**src/rtl/apb_pkg.sv**
```systemverilog
// apb_pkg: shared types for the APB burst sequencer.
// Transfer sizes, sequencer states and timing defaults.
`ifndef ADDR_WIDTH
`define ADDR_WIDTH 32
`endif
`ifndef DATA_WIDTH
`define DATA_WIDTH 32
`endif

package apb_pkg;

  typedef enum logic [1:0] {
    FULLWORD = 2'd0,
    HALFWORD = 2'd1,
    BYTE     = 2'd2
  } dsel_type;

  typedef enum logic [2:0] {
    S_IDLE,
    S_WDATA,
    S_REQ,
    S_GAP,
    S_DONE
  } seq_state_t;

  localparam int         TIMEOUT_DEF  = 64;
  localparam logic [1:0] DSEL_ILLEGAL = 2'd3;

  function automatic logic [2:0] size_incr(input logic [1:0] dsel);
    case (dsel)
      FULLWORD: size_incr = 3'd4;
      HALFWORD: size_incr = 3'd2;
      BYTE:     size_incr = 3'd1;
      default:  size_incr = 3'd0;
    endcase
  endfunction

endpackage

```
**src/rtl/apb_seq_timeout.sv**
```systemverilog
// apb_seq_timeout: loadable down-counter bounding how long a
// single beat may wait on the bridge; flags expiry at zero.
module apb_seq_timeout #(
  parameter int CYC = 64
) (
  input  logic clk,
  input  logic rst,
  input  logic i_load,
  input  logic i_en,
  output logic o_expire
);

  localparam int W = (CYC > 1) ? $clog2(CYC) : 1;

  logic [W-1:0] r_cnt;

  always_ff @(posedge clk) begin
    if (rst)
      r_cnt <= '0;
    else if (i_load)
      r_cnt <= W'(CYC - 1);
    else if (i_en && r_cnt != '0)
      r_cnt <= r_cnt - 1'b1;
  end

  assign o_expire = (r_cnt == '0);

endmodule

```
**src/rtl/apb_burst_sequencer.sv**
```systemverilog
// apb_burst_sequencer: expands burst commands into single-beat
// requests for apb_bridge, with per-beat timeout and error count.
`ifndef ADDR_WIDTH
`define ADDR_WIDTH 32
`endif
`ifndef DATA_WIDTH
`define DATA_WIDTH 32
`endif

module apb_burst_sequencer
  import apb_pkg::*;
#(
  parameter int ADDR_WIDTH  = `ADDR_WIDTH,
  parameter int DATA_WIDTH  = `DATA_WIDTH,
  parameter int CNT_WIDTH   = 8,
  parameter int TIMEOUT_CYC = TIMEOUT_DEF
) (
  input  logic                  clk,
  input  logic                  rst,
  input  logic                  cmd_valid,
  output logic                  cmd_ready,
  input  logic                  cmd_wr,
  input  logic [1:0]            cmd_dsel,
  input  logic [ADDR_WIDTH-1:0] cmd_addr,
  input  logic [CNT_WIDTH-1:0]  cmd_count,
  input  logic                  wdata_valid,
  output logic                  wdata_ready,
  input  logic [DATA_WIDTH-1:0] wdata,
  output logic                  rdata_valid,
  input  logic                  rdata_ready,
  output logic [DATA_WIDTH-1:0] rdata,
  output logic                  rdata_err,
  output logic                  br_trnsfr,
  output logic                  br_wr,
  output logic [1:0]            br_dsel,
  output logic [ADDR_WIDTH-1:0] br_address,
  output logic [DATA_WIDTH-1:0] br_data_in,
  input  logic [DATA_WIDTH-1:0] br_data_out,
  input  logic                  br_ready,
  input  logic                  br_slverr,
  output logic                  done,
  output logic [CNT_WIDTH:0]    err_cnt
);

  localparam logic [CNT_WIDTH:0] ERR_MAX =
    {1'b1, {CNT_WIDTH{1'b0}}};

  seq_state_t r_state, w_next;

  logic                  r_wr;
  logic [1:0]            r_dsel;
  logic [ADDR_WIDTH-1:0] r_addr;
  logic [DATA_WIDTH-1:0] r_wdata;
  logic [DATA_WIDTH-1:0] r_rdata;
  logic                  r_rvalid;
  logic                  r_rerr;
  logic [CNT_WIDTH:0]    r_beats;
  logic [CNT_WIDTH:0]    r_err;

  logic               w_stall;
  logic               w_tmo_load;
  logic               w_expire;
  logic               w_beat_end;
  logic               w_beat_err;
  logic [CNT_WIDTH:0] w_cmd_beats;
  logic [CNT_WIDTH:0] w_err_inc;

  // count 0 stands for a full 2^CNT_WIDTH-beat burst
  assign w_cmd_beats = {cmd_count == '0, cmd_count};
  assign w_stall     = r_rvalid && !rdata_ready;
  assign w_beat_end  = br_ready || w_expire;
  assign w_beat_err  = br_ready ? br_slverr : 1'b1;
  assign w_err_inc   = (r_err == ERR_MAX) ? r_err : r_err + 1'b1;

  apb_seq_timeout #(
    .CYC (TIMEOUT_CYC)
  ) u_tmo (
    .clk      (clk),
    .rst      (rst),
    .i_load   (w_tmo_load),
    .i_en     (r_state == S_REQ),
    .o_expire (w_expire)
  );

  always_ff @(posedge clk) begin
    if (rst) r_state <= S_IDLE;
    else     r_state <= w_next;
  end

  always_comb begin
    w_next      = r_state;
    cmd_ready   = 1'b0;
    wdata_ready = 1'b0;
    br_trnsfr   = 1'b0;
    done        = 1'b0;
    w_tmo_load  = 1'b0;
    unique case (r_state)
      S_IDLE: begin
        cmd_ready = 1'b1;
        if (cmd_valid) begin
          if (cmd_dsel == DSEL_ILLEGAL) begin
            w_next = S_DONE;
          end else if (cmd_wr) begin
            w_next = S_WDATA;
          end else begin
            w_next     = S_REQ;
            w_tmo_load = 1'b1;
          end
        end
      end
      S_WDATA: begin
        wdata_ready = 1'b1;
        if (wdata_valid) begin
          w_next     = S_REQ;
          w_tmo_load = 1'b1;
        end
      end
      S_REQ: begin
        br_trnsfr = 1'b1;
        if (w_beat_end) w_next = S_GAP;
      end
      S_GAP: begin
        if (!w_stall) begin
          if (r_beats == 1) begin
            w_next = S_DONE;
          end else if (r_wr) begin
            w_next = S_WDATA;
          end else begin
            w_next     = S_REQ;
            w_tmo_load = 1'b1;
          end
        end
      end
      S_DONE: begin
        done   = 1'b1;
        w_next = S_IDLE;
      end
      default: w_next = S_IDLE;
    endcase
  end

  always_ff @(posedge clk) begin
    if (rst) begin
      r_wr     <= 1'b0;
      r_dsel   <= 2'd0;
      r_addr   <= '0;
      r_wdata  <= '0;
      r_rdata  <= '0;
      r_rvalid <= 1'b0;
      r_rerr   <= 1'b0;
      r_beats  <= '0;
      r_err    <= '0;
    end else begin
      if (r_rvalid && rdata_ready) r_rvalid <= 1'b0;
      case (r_state)
        S_IDLE: begin
          if (cmd_valid) begin
            r_beats <= w_cmd_beats;
            if (cmd_dsel == DSEL_ILLEGAL) begin
              r_err <= w_cmd_beats;
            end else begin
              r_err  <= '0;
              r_wr   <= cmd_wr;
              r_dsel <= cmd_dsel;
              r_addr <= cmd_addr;
            end
          end
        end
        S_WDATA: begin
          if (wdata_valid) r_wdata <= wdata;
        end
        S_REQ: begin
          if (w_beat_end) begin
            if (w_beat_err) r_err <= w_err_inc;
            if (!r_wr) begin
              r_rvalid <= 1'b1;
              r_rerr   <= w_beat_err;
              r_rdata  <= br_ready ? br_data_out : '0;
            end
          end
        end
        S_GAP: begin
          if (!w_stall) begin
            r_beats <= r_beats - 1'b1;
            r_addr  <= r_addr + ADDR_WIDTH'(size_incr(r_dsel));
          end
        end
        default: ;
      endcase
    end
  end

  assign br_wr       = r_wr;
  assign br_dsel     = r_dsel;
  assign br_address  = r_addr;
  assign br_data_in  = r_wdata;
  assign rdata_valid = r_rvalid;
  assign rdata       = r_rdata;
  assign rdata_err   = r_rerr;
  assign err_cnt     = r_err;

endmodule

```
**config.mk**
```make
export PLATFORM = ihp-sg13g2
export DESIGN_NAME = apb_burst_sequencer
export DESIGN_NICKNAME = d
export VERILOG_FILES = /design/src/rtl/apb_pkg.sv /design/src/rtl/apb_seq_timeout.sv /design/src/rtl/apb_burst_sequencer.sv
export SDC_FILE = /design/constraint.sdc
export NUM_CORES = 1
export LEC_CHECK = 0
export BUFFER_PORTS_ARGS = -buffer_cell sg13g2_buf_4
export CELL_PAD_IN_SITES_DETAIL_PLACEMENT = 1
export CELL_PAD_IN_SITES_GLOBAL_PLACEMENT = 1
export CORE_MARGIN = 20
export CORE_UTILIZATION = 45
export DETAILED_ROUTE_END_ITERATION = 8
export PLACE_DENSITY = 0.95
export SLEW_MARGIN = 20
export SYNTH_ARGS = -nofsm -noshare
export SYNTH_HDL_FRONTEND = slang
export SYNTH_SLANG_ARGS = --single-unit
```
**constraint.sdc**
```tcl
create_clock -name clk -period 2.2 [get_ports clk]
set_clock_uncertainty 0.05 [all_clocks]
set_input_delay 0.33 -clock clk [delete_from_list [all_inputs] [get_ports clk]]
set_output_delay 0.33 -clock clk [all_outputs]
set_load 0.05 [all_outputs]
```
Word-level counts from Yosys, hierarchy flattened. Cells that the tools add are included. W data, S select, Z words.

Output and inout port bits: 114. Memories: 0. Latch bits: 0. Word-level logic and storage cells: 99. Bits in read-only memories: 0. Bits of input ports: 114. Register bits after elaboration: 128. Bits in writable memories: 0.

Equal/unequal tests: 16. Shifts and indexed selects: 0. Multipliers: 0. $add $sub $neg: 4. Bitwise gates (word level): 2. $lt $le $gt $ge: 0. Reductions and logical operators: 20. Mux-type cells: 46. Divide/modulo/power cells: 0.

Operators by type and width (count): $mux W32 (4); $pmux W32 S2 (1); $mux W9 (7); $pmux W9 S2 (2); $add A32 B3 Y32 (1); $mux W3 (9); $mux W1 (16); $ne A2 B2 Y1 const B (7); $mux W6 (2); $pmux W3 S4 (1); $add A9 B1 Y9 const B (1); $eq A9 B1 Y1 const B (1); $eq A9 B9 Y1 const B (1); $pmux W3 S3 (1); $reduce_and A3 Y1 (3); $sub A9 B1 Y9 const B (1); $logic_not A8 Y1 (1); $reduce_and A4 Y1 (2); $eq A3 B2 Y1 const B (2); $logic_not A6 Y1 (1); $reduce_bool A2 Y1 (3); $reduce_bool A6 Y1 (1); $sub A6 B1 Y6 const B (1); $reduce_and A5 Y1 (1); 13 further kinds (18).

Longest topological paths before layout.
Word-level depth: 8. Depth in mapped cells: 10. Depth with buffers taken out: 6.

Hierarchy. From an unflattened synthesis, not the netlist that was laid out.

Cell total of the unflattened synthesis: 850. Area, all modules: 12819.4 sq um.

Modules (own cells, without submodules): apb_burst_sequencer (cells an instance 806, times used 1, seq. area each 5976.6 sq um, area an instance 12139.0 sq um); apb_seq_timeout (cells an instance 44, times used 1, seq. area each 293.9 sq um, area an instance 680.4 sq um).

Worst setup path after synthesis. No wires, ideal clock.

Kind: flip-flop to flip-flop. Start point: reg r_addr[17] (netlist: br_address[17]). End point: reg r_addr[26] (netlist: br_address[26]). Setup time: 116 ps. Slack: 701 ps. Data required time: 2034 ps. Clock period less this slack: 1499 ps. Path buffers: 1. Stages on the path, launching flop included: 7. Arrival: 1333 ps. Path through: dfrbpq_1 buf_8 and4_1 nand4_1 or4_1 nor4_1 or3_1.

Cells in the longest elaborated chain, start to end: 3.

Ends and longest elaborated chain: from (decl) (RTL line apb_burst_sequencer.sv:52) `logic [ADDR_WIDTH-1:0] r_addr;`; from (signal assigned) (RTL line apb_burst_sequencer.sv:165) `r_addr <= cmd_addr;`; from (signal assigned) (RTL line apb_burst_sequencer.sv:185) `r_addr <= r_addr + ADDR_WIDTH'(size_incr(r_dsel));`; $add A32 B3 Y32 (RTL line apb_burst_sequencer.sv:185); $mux W32 (RTL line apb_burst_sequencer.sv:183) `if (!w_stall) begin`; $pmux W32 S2 (RTL line apb_burst_sequencer.sv:155) `case (r_state)`.

No other way between the ends. The select of a mux whose other input is x is not followed. A chain may end at the register's enable or synchronous reset.

Final worst setup path.
Start point: reg r_state[0]. End point: out br_trnsfr.

Cells in the longest elaborated chain, start to end: 2.

Ends and longest elaborated chain: from (decl) (RTL line apb_burst_sequencer.sv:48) `seq_state_t r_state, w_next;`; from (signal assigned) (RTL line apb_burst_sequencer.sv:87) `else r_state <= w_next;`; $eq A3 B2 Y1 (RTL line apb_burst_sequencer.sv:97) `unique case (r_state)`; $mux W1 (RTL line apb_burst_sequencer.sv:97); to (decl) (RTL line apb_burst_sequencer.sv:33) `output logic br_trnsfr,`.

No other way between the ends.

==> flow_metrics.tcl <==
set metrics [dict create \
    comb_power_share_pct 28.0 \
    wl_metal3_mm 16.9 \
    cts_setup_buffers 0 \
    synth-seq-cells 128 \
    fin_nets 1389 \
    cp-start-kind "flip-flop" \
    r2r_slack_ns 0.38 \
    slew_headroom_pct 81.8 \
    cpPeakStageDelay_ns 0.20 \
    worstHoldStart "wdata[29]" \
    grt_pass1_vias 8183 \
    power_frac_seq_pct 41.0 \
    initial_core_util_pct 46.4 \
    total_leakage_power_nw 601 \
    clock_latency_ns 0.37 \
    die_h_um 211 \
    wl_metal4_mm 1.36 \
    utilization_pct 66.1 \
    cp_top_family "buffers and inverters" \
    tightest_slew_ns 0.458 \
    cts_buffers 49 \
    drv_slew 0 \
    clock_sinks 128 \
    final-setup-viol-count 0 \
    placed_area_sq_um 17300 \
    critPathKind "reg -> out" \
    num_rows 44 \
    grt_max_degree 17 \
    grt-ovfl-total 0 \
    wl_mm 41.1 \
    num_vias 7819 \
    switchingPower_w 0.00302 \
    finalCritPeriodShare_pct 89.8 \
    cts_resized 0 \
    crit_buf_inv 4 \
    synth_cell_types 35 \
    drt_iter0_drc 524 \
    detail_route.wl_per_cell_um 32.3 \
    areaGrowthSynthToFinish_pct 42.3 \
    outcome "complete, but fails checks" \
    drtPass1Iterations 5 \
    min_path_type "in -> reg" \
    violations "fanout limit" \
    r2r_start "r_state[0]$_SDFFE_PP0P_" \
    tns_ns 0 \
    coreArea_sq_um 28400 \
    drv_fanout 1 \
    rr_worst_depth 8 \
    io_buffers 227 \
    die_area_sq_um 44600 \
    synth_warnings 1 \
    dpl.hpwl_mm 31.2 \
    ioPinCount 228 \
    cts_root_buf "buf_8" \
    die_w_um 211 \
    antenna_found_initial 0 \
    syn_area_per_cell_sq_um 15.3 \
    crit_slowest_cell "dfrbpq_1" \
    wl_metal2_mm 22.7 \
    place.gp.congestion 0.594 \
    switching_share_pct 30.6 \
    crit_path_end_kind "output port" \
    timing.rr.end "r_beats[7]$_SDFFE_PP0P_" \
    drive_above_1_share_pct 22.9 \
    cp_max_fo 7 \
    clk_pin_slew_ns 0.03 \
    routed_via_density 6.14 \
    hold_viol 0 \
    vdd_drop_max_mv 7.06 \
    fmax_mhz 506 \
    intPower_w 0.00687 \
    hold_depth 3 \
    power_density_nw_per_um2 526 \
    worst_ep_arrival_time_ns 1.59 \
    hold_buffers 0 \
    cp_common_cell "buf_1" \
    ant_nets 0 \
    syn_inst 862 \
    min_to "br_data_in[29]$_SDFFE_PP0P_" \
    diodes 0 \
    yosysSeqAreaShare_pct 47.5 \
    critPathRequiredTime_ns 1.82 \
    drc 0 \
    max_cap_viol_count 0 \
    clkPwrFrac_pct 31.0 \
    grt_pass1_wl_mm 61.8 \
    cts_tree "built" \
    rsz0062_at_grt "false" \
    htreeDepth 5 \
    clk_path_buf_depth 3 \
    grt_usage_pct 12.1 \
    tap_cells 0 \
    path_cells "buf_1, nor2_1, nand2_1, inv_2, buf_1, buf_4" \
    synth_area_sq_um 13200 \
    period_needed_ns 1.97 \
    stdcell_area_sq_um 18800 \
]
-- cell families after synthesis --
| kind of cell | Yosys count | synth area share (%) |
|---|---|---|
| and+or+nand+nor | 381 | 25.8 |
| AOI/OAI and AO/OA | 239 | 18.3 |
| DFF | 128 | 47.5 |
| buffers and inverters | 101 | 6.75 |
| muxes | 10 | 1.37 |
| xor gates and xnor gates | 2 | 0.220 |
| other | 1 | 0.0550 |
-- how the worst max path moves through the flow --
| stage | from | end | slack (ns) | cells past startpoint |
|---|---|---|---|---|
| after floorplan | br_address[17]$_SDFFE_PP0P_ | br_address[26]$_SDFFE_PP0P_ | 0.70 | 6 |
| after global placement | r_state[0]$_SDFFE_PP0P_ | r_beats[8]$_SDFFE_PP0P_ | 0.50 | 8 |
| after detailed placement | cmd_dsel[0] | br_address[13]$_SDFFE_PP0P_ | 0.41 | 8 |
| after CTS | r_state[0]$_SDFFE_PP0P_ | br_trnsfr | 0.26 | 6 |
| after global routing | r_state[0]$_SDFFE_PP0P_ | br_trnsfr | 0.08 | 6 |
| final | r_state[0]$_SDFFE_PP0P_ | br_trnsfr | 0.23 | 6 |
-- power groups by stage --
stage / clock network, W / logic, W / registers, W
floorplan: 0 / 0.00135 / 0.00445
global placement: 0 / 0.00262 / 0.00404
detailed placement: 0 / 0.00271 / 0.00406
CTS: 0.00307 / 0.00275 / 0.00405
global route: 0.00319 / 0.00298 / 0.00409
finish: 0.00307 / 0.00277 / 0.00405
-- area by class of cell --
cell class | instances | area (sq um)
multi-input combinational | 632 | 6030
sequential | 128 | 6270
inverter | 27 | 149
timing repair buffer | 309 | 3900
fill | 1880 | 9630
tie | 128 | 929
clock buffer | 49 | 1500
-- worst reg2reg max path: cells and delay by family (launching register included) --
family / cells / stage delay, ns
simple gates: 4 / 0.79
compound gates: 1 / 0.10
buf+inv: 3 / 0.57
flops: 1 / 0.20
-- flip-flops by register name (all words and copies together), names as in the netlist --
register,flops
br_address,32
br_data_in,32
rdata,32
err_cnt,9
r_beats,9
u_tmo.r_cnt,6
r_state,3
br_dsel,2
br_wr,1
rdata_err,1
rdata_valid,1
-- placed cells by master, fill, tap and decap left out, types with 2 or more instances in the layout --
cell,synthesis,layout
buf_4,15,228
dfrbpq_1,128,128
tiehi,1,128
nand2_1,114,114
a21oi_1,93,93
nor2_1,80,80
buf_1,38,77
o21ai_1,60,60
a22oi_1,52,52
buf_8,4,33
nor3_1,29,29
nor4_1,27,27
inv_1,26,26
and2_1,23,23
nand3_1,20,20
a21o_1,19,19
or3_1,17,17
buf_16,0,16
or2_1,14,14
a221oi_1,13,13
nand2b_1,11,11
mux2_1,10,10
nor2b_1,9,9
and4_1,8,8
or4_1,8,8
and3_1,6,6
nand4_1,4,4
nand3b_1,4,4
buf_2,17,4
nor4_2,3,3
nor3_2,2,2
a21oi_2,2,2
xnor2_1,2,2
-- synthesized netlist by cell type, drive strengths merged --
| cell type | count | area (sq um) |
|---|---|---|
| nand3 | 20 | 181 |
| nor4 | 30 | 359 |
| inv | 27 | 149 |
| and2 | 23 | 209 |
| a221oi | 13 | 189 |
| or3 | 17 | 216 |
| a21o | 19 | 241 |
| nand2b | 11 | 99.8 |
| and3 | 6 | 76.2 |
| o21ai | 60 | 544 |
| a21oi | 95 | 873 |
| nor2 | 81 | 591 |
| nand4 | 4 | 43.5 |
| or4 | 8 | 116 |
| mux2 | 10 | 181 |
| xnor2 | 2 | 29.0 |
| a22oi | 52 | 564 |
| nor2b | 9 | 81.6 |
| and4 | 9 | 132 |
| tiehi | 1 | 7.26 |
| nor3 | 31 | 296 |
| dfrbpq | 128 | 6270 |
| nand2 | 114 | 827 |
| or2 | 14 | 127 |
| buf | 74 | 742 |
| nand3b | 4 | 50.8 |
-- per-stage QoR --
step | hold slack, ns | power, W | instances | setup slack, ns
global placement | 0.239 | 0.00666 | 1224 | 0.503
floorplan | 0.238 | 0.00580 | 989 | 0.701
finish | 0.0842 | 0.00989 | 1273 | 0.225
global route | 0.0638 | 0.0103 | 1273 | 0.0807
CTS | 0.0630 | 0.00987 | 1273 | 0.258
detailed placement | 0.246 | 0.00677 | 1224 | 0.409
-- per-layer routing --
metal / GRT usage, % / share of wire, % / vias to the layer above
Metal1: - / - / 3839
Metal2: 32.4 / 55 / 3724
Metal3: 17.4 / 41 / 254
Metal4: 0.298 / 3.3 / 2
Metal5: 0 / 0.097 / -
Note: power is estimated with default switching activity, not from simulation.
